[src/rtl/snn_run_controller.sv]
`default_nettype none
// ============================================================================
// Module      : snn_run_controller
// Description : Loads the SNN core configuration from a host byte stream and
//               sequences timesteps (input byte, enable, delay tick, output).
// Revision    : 1.0 - initial release
// ============================================================================
module snn_run_controller #(
    parameter int DCLK_HIGH = 2,
    parameter int TIMEOUT   = 255
) (
    input  logic         clk,
    input  logic         reset,
    input  logic         cfg_valid,
    input  logic [7:0]   cfg_data,
    output logic         cfg_ready,
    input  logic         start,
    input  logic [7:0]   num_steps,
    input  logic         in_valid,
    input  logic [7:0]   in_spikes,
    output logic         in_ready,
    output logic         out_valid,
    output logic [7:0]   out_spikes,
    input  logic         out_ready,
    output logic         snn_reset,
    output logic         snn_enable,
    output logic         snn_delay_clk,
    output logic [7:0]   snn_in_spikes,
    output logic [255:0] snn_weights,
    output logic [511:0] snn_delays,
    output logic [4:0]   snn_threshold,
    output logic [2:0]   snn_decay,
    output logic [4:0]   snn_refractory,
    input  logic         snn_data_ready,
    input  logic [7:0]   snn_out_spikes,
    output logic         busy,
    output logic         cfg_loaded,
    output logic         done,
    output logic         err_timeout
);

    localparam logic [2:0] c_st_idle    = 3'd0;
    localparam logic [2:0] c_st_sync    = 3'd1;
    localparam logic [2:0] c_st_wait_in = 3'd2;
    localparam logic [2:0] c_st_compute = 3'd3;
    localparam logic [2:0] c_st_dtick   = 3'd4;
    localparam logic [2:0] c_st_out     = 3'd5;

    localparam logic [7:0] c_to_last   = 8'(TIMEOUT - 1);
    localparam logic [3:0] c_dclk_last = 4'(DCLK_HIGH - 1);
    localparam logic [6:0] c_last_byte = 7'd97;

    logic [2:0]   r_state;
    logic [2:0]   w_next;
    logic [767:0] r_cfg_vec;
    logic [4:0]   r_threshold;
    logic [2:0]   r_decay;
    logic [4:0]   r_refractory;
    logic         r_cfg_loaded;
    logic [6:0]   r_byte_cnt;
    logic [8:0]   r_steps;
    logic [7:0]   r_cyc_cnt;
    logic [3:0]   r_dclk_cnt;
    logic [7:0]   r_in_spikes;
    logic [7:0]   r_out_spikes;
    logic         r_done;
    logic         r_err_timeout;

    logic         w_cfg_acc;
    logic         w_start_acc;
    logic         w_in_acc;
    logic         w_out_acc;
    logic         w_last_step;
    logic         w_timeout;
    logic [9:0]   w_bit_idx;

    always_comb begin
        w_cfg_acc   = (r_state == c_st_idle) && cfg_valid;
        // A pending config byte takes priority over a run request.
        w_start_acc = (r_state == c_st_idle) && start && r_cfg_loaded && !cfg_valid;
        w_in_acc    = (r_state == c_st_wait_in) && in_valid;
        w_out_acc   = (r_state == c_st_out) && out_ready;
        w_last_step = (r_steps == 9'd1);
        w_timeout   = (r_state == c_st_compute) && !snn_data_ready && (r_cyc_cnt == c_to_last);
        w_bit_idx   = {r_byte_cnt, 3'b000};

        w_next = r_state;
        case (r_state)
            c_st_idle:    if (w_start_acc) w_next = c_st_sync;
            c_st_sync:    w_next = c_st_wait_in;
            c_st_wait_in: if (in_valid) w_next = c_st_compute;
            c_st_compute: begin
                if (snn_data_ready)  w_next = c_st_dtick;
                else if (w_timeout)  w_next = c_st_idle;
            end
            c_st_dtick:   if (r_dclk_cnt == c_dclk_last) w_next = c_st_out;
            c_st_out:     if (out_ready) w_next = w_last_step ? c_st_idle : c_st_wait_in;
            default:      w_next = c_st_idle;
        endcase
    end

    always_ff @(posedge clk) begin
        if (reset) r_state <= c_st_idle;
        else       r_state <= w_next;
    end

    always_ff @(posedge clk) begin
        if (reset) begin
            r_cfg_vec     <= '0;
            r_threshold   <= '0;
            r_decay       <= '0;
            r_refractory  <= '0;
            r_cfg_loaded  <= 1'b0;
            r_byte_cnt    <= '0;
            r_steps       <= '0;
            r_cyc_cnt     <= '0;
            r_dclk_cnt    <= '0;
            r_in_spikes   <= '0;
            r_out_spikes  <= '0;
            r_done        <= 1'b0;
            r_err_timeout <= 1'b0;
        end else begin
            r_done <= w_out_acc && w_last_step;

            if (w_cfg_acc) begin
                if (r_byte_cnt == 7'd0) r_cfg_loaded <= 1'b0;
                if (r_byte_cnt < 7'd96) begin
                    r_cfg_vec[w_bit_idx +: 8] <= cfg_data;
                end else if (r_byte_cnt == 7'd96) begin
                    r_threshold <= cfg_data[4:0];
                    r_decay     <= cfg_data[7:5];
                end else begin
                    r_refractory <= cfg_data[4:0];
                    r_cfg_loaded <= 1'b1;
                end
                r_byte_cnt <= (r_byte_cnt == c_last_byte) ? 7'd0 : r_byte_cnt + 7'd1;
            end

            if (w_start_acc) begin
                r_steps       <= (num_steps == 8'd0) ? 9'd256 : {1'b0, num_steps};
                r_err_timeout <= 1'b0;
            end

            if (w_in_acc) begin
                r_in_spikes <= in_spikes;
                r_cyc_cnt   <= '0;
            end

            if (r_state == c_st_compute) begin
                if (snn_data_ready) begin
                    r_out_spikes <= snn_out_spikes;
                    r_dclk_cnt   <= '0;
                end else begin
                    r_cyc_cnt <= r_cyc_cnt + 8'd1;
                end
            end

            if (w_timeout)                r_err_timeout <= 1'b1;
            if (r_state == c_st_dtick)    r_dclk_cnt    <= r_dclk_cnt + 4'd1;
            if (w_out_acc)                r_steps       <= r_steps - 9'd1;
        end
    end

    assign cfg_ready      = (r_state == c_st_idle) && !reset;
    assign in_ready       = (r_state == c_st_wait_in);
    assign out_valid      = (r_state == c_st_out);
    assign out_spikes     = r_out_spikes;
    assign snn_reset      = reset || (r_state == c_st_sync);
    assign snn_enable     = (r_state == c_st_compute);
    assign snn_delay_clk  = (r_state == c_st_dtick);
    assign snn_in_spikes  = r_in_spikes;
    assign snn_weights    = r_cfg_vec[255:0];
    assign snn_delays     = r_cfg_vec[767:256];
    assign snn_threshold  = r_threshold;
    assign snn_decay      = r_decay;
    assign snn_refractory = r_refractory;
    assign busy           = (r_state != c_st_idle);
    assign cfg_loaded     = r_cfg_loaded;
    assign done           = r_done;
    assign err_timeout    = r_err_timeout;

endmodule
`default_nettype wire

[config.mk]
export PLATFORM = ihp-sg13g2
export DESIGN_NAME = snn_run_controller
export DESIGN_NICKNAME = d
export VERILOG_FILES = /design/src/rtl/snn_run_controller.sv
export SDC_FILE = /design/constraint.sdc
export NUM_CORES = 2
export LEC_CHECK = 0
export ABC_CLOCK_PERIOD_IN_PS = 2800
export BUFFER_PORTS_ARGS = -buffer_cell sg13g2_buf_4
export CAP_MARGIN = 20
export CORE_MARGIN = 22
export CORE_UTILIZATION = 40
export DETAILED_ROUTE_END_ITERATION = 10
export PLACE_DENSITY_LB_ADDON = 0.1
export SYNTH_ARGS = -nofsm -noshare
export SYNTH_HDL_FRONTEND = slang
export SYNTH_SLANG_ARGS = --single-unit
[constraint.sdc]
create_clock -name clk -period 2.8 [get_ports clk]
set_input_delay 0.56 -clock clk [delete_from_list [all_inputs] [get_ports clk]]
set_output_delay 0.56 -clock clk [all_outputs]
set_load 0.01 [all_outputs]
==> impl_metrics.py <==
metrics = {
    "global_routing": {
        "antenna_found_initial": 0,
        "grt_use_total_pct": 13.7,
        "grt_overflow": 0,
        "grt_pass1_vias": 34168,
        "grt_pass1_wl_um": 319000,
        "grt_start_max_net_pins": 17,
    },
    "routing": {
        "drt_first_pass_iters": 5,
        "wirelength_um": 235000,
        "vias_per_cell": 5.82,
        "avgRoutedWirePerCell_um": 40.4,
        "postRouteAntennaNets": 0,
        "first_iter_violations": 2107,
        "drc": 0,
        "num_vias": 33889,
    },
    "clocking": {
        "hold_buffers": 0,
        "cts-buffers-inserted": 121,
        "htree_levels": 4,
        "postCtsSetupRepairBufs": 0,
        "cts_tree": "done",
        "clock-root-buffer": "buf_16",
        "cts_resized": 0,
        "cts_num_sinks": 831,
        "clk_latency_ps": 370,
        "cts_buffer_depth": 3,
        "path_clk_slew_ps": 30,
    },
    "critical_path": {
        "endpoint_kind": "register",
        "critPathMaxFanout": 8,
        "cp_slowest_cell": "or4_1",
        "required_ps": 3040,
        "crit_arrival_ps": 2530,
        "worstSetupPathType": "register to register",
        "critPathMaxStageDelay_ps": 320,
        "crit_path_start_kind": "register",
        "path_cells": "or4_1 > buf_2 > nor2_2 > buf_1 > nor4_1 > buf_1 > buf_1 > nand3_1 > a21oi_1",
        "cp_common_cell": "buf_1",
    },
    "synthesis": {
        "yosysSeqAreaShare_pct": 57.5,
        "synth_seq_cells": 831,
        "syn_avg_cell_area_um2": 17.5,
        "syn-instance-count": 4051,
        "syn_area_um2": 70800,
        "synth_warnings": 1,
        "synth_flop_cell": "dfrbpq_1",
        "yosysUniqueCellTypes": 41,
    },
    "timing": {
        "drv_fanout": 1,
        "layout_min_cycle_time_ps": 2290,
        "slew_violations": 0,
        "worstMarginPinSlew_ps": 940,
        "fin_skew_ps": 11.3,
        "fmax_mhz": 436,
        "rsz0062_at_grt": "false",
        "tns_ps": 0,
        "final-hold-violation-count": 0,
        "max_slew_margin_pct": 62.5,
        "setup_viol": 0,
        "timing.final.crit_share_pct": 81.9,
    },
    "floorplanning": {
        "dieArea_um2": 216000,
        "io_pins": 846,
        "tap_cells": 0,
        "die_w_um": 465,
        "coreArea_um2": 176000,
        "die_y_um": 465,
        "row_count": 111,
        "initial_utilization_pct": 40.2,
    },
    "layout": {
        "fillers": 9912,
        "n_antenna_cell": 0,
        "stdcell_count": 5824,
        "area_growth_pct": 31.0,
        "multi_input_area_um2": 24500,
        "fin_nets": 5856,
        "layout_commonest_cell": "nand2_1",
        "regArea_um2": 40700,
        "final_cell_mix": "1107 x nand2_1, 852 x buf_4, 831 x dfrbpq_1, 831 x tiehi, 602 x a21oi_1",
        "drive_gt1_share_pct": 18.9,
    },
    "pwr": {
        "total_power_mw": 28.3,
        "p_leak_nw": 5790,
        "p_per_area_nw_per_um2": 305,
        "ir_worst_vdd_mv": 22.1,
    },
    "placement": {
        "placed_cells": 5694,
        "dp.final_hpwl_um": 191000,
        "routabilityCongestion": 0.576,
        "port_buffers": 845,
    },
    "worst_hold_path": {
        "hold_class": "register to register",
    },
    "run_status": {
        "outcome": "finished, violations left",
        "violations": "max-fanout violations",
    },
    "job": {
        "cap_violations": 0,
    },
}
==> sequential cells by signal (all words and copies together), names as in the netlist <==
name / flops
r_cfg_vec: 768
r_cyc_cnt: 8
cfg_loaded: 1
snn_decay: 3
r_state: 3
r_steps: 9
out_spikes: 8
snn_in_spikes: 8
snn_threshold: 5
snn_refractory: 5
done: 1
r_byte_cnt: 7
err_timeout: 1
r_dclk_cnt: 4
==> path summary, 6_finish.rpt <==
| path | startpoint | endpoint | slack [ps] | cells past startpoint |
|---|---|---|---|---|
| worst max-delay path | r_byte_cnt[0] | r_cfg_vec[89] | 510 | 9 |
| worst min-delay path | r_cfg_vec[162] | r_cfg_vec[162] | 290 | 2 |
| worst max register to register | r_byte_cnt[0] | r_cfg_vec[89] | 510 | 9 |
| worst min register to register | r_cfg_vec[162] | r_cfg_vec[162] | 290 | 2 |
==> synthesized netlist by cell type (22+ instances only) <==
master    instances  share of area (%)
a21oi_1         602                7.7
and2_1           24               0.31
buf_1           159                1.6
buf_2           162                2.1
buf_4            99                2.0
buf_8            52                1.7
dfrbpq_1        831                 57
mux2_1           67                1.7
nand2_1        1107                 11
nand2b_1         44               0.56
nand3_1         135                1.7
nand3b_1        161                2.9
nand4_1          53               0.81
nor2_1           86               0.88
nor2b_1          86                1.1
nor3_1           33               0.42
nor3_2           27               0.62
nor4_1           22               0.34
o21ai_1         169                2.2
==> per-stage QoR <==
step / cell area (um2) / hold WS, ps / utilization, % / worst slack, ps
after floorplan: 76900 / 280 / - / 1050
after global placement: 87000 / 284 / 49.3 / 451
after detailed placement: 87000 / 289 / 49.3 / 430
after CTS: 92800 / 246 / 52.6 / 488
after global routing: 92800 / 236 / 52.6 / 311
final: 92800 / 294 / 52.6 / 505
==> report_power, final <==
part | switching [mW] | internal, mW
Clock | 3.70 | 6.68
Combinational | 1.33 | 0.390
Sequential | 0.0321 | 16.1
Total | 5.06 | 23.2
==> layout make-up <==
| class | instances | share of cell area, % |
|---|---|---|
| flip-flops and latches | 831 | 43.9 |
| multi-input cells | 2724 | 26.4 |
| repair buffers | 1291 | 16.8 |
| tie cells | 831 | 6.50 |
| clock buffers | 129 | 6.30 |
| inverters | 17 | 0.102 |
| clock inverters | 1 | 0.00586 |
==> cells by family after synthesis <==
logic type      after synthesis  synth area share, %
xor+xnor                     12                0.246
compound gates              793                 10.3
mux                          68                 1.74
simple gates               1851                 22.3
other cells                   1               0.0102
flops                       831                 57.5
buf+inv                     495                 7.94
==> worst max-delay path, delay by kind of cell, from the launching register on <==
family	cells	cell delay (ps)
flops	1	250
simple gates	4	840
compound gates	1	80
buf+inv	4	990
==> layer usage <==
| metal | wire, um | up-vias | track usage [%] |
|---|---|---|---|
| Metal5 | 326 | - | 0.0344 |
| Metal4 | 8140 | 24 | 0.547 |
| Metal3 | 111000 | 812 | 23.3 |
| Metal2 | 116000 | 16277 | 31.6 |
| Metal1 | - | 16776 | - |
Note: power is estimated with default switching activity, not from simulation.
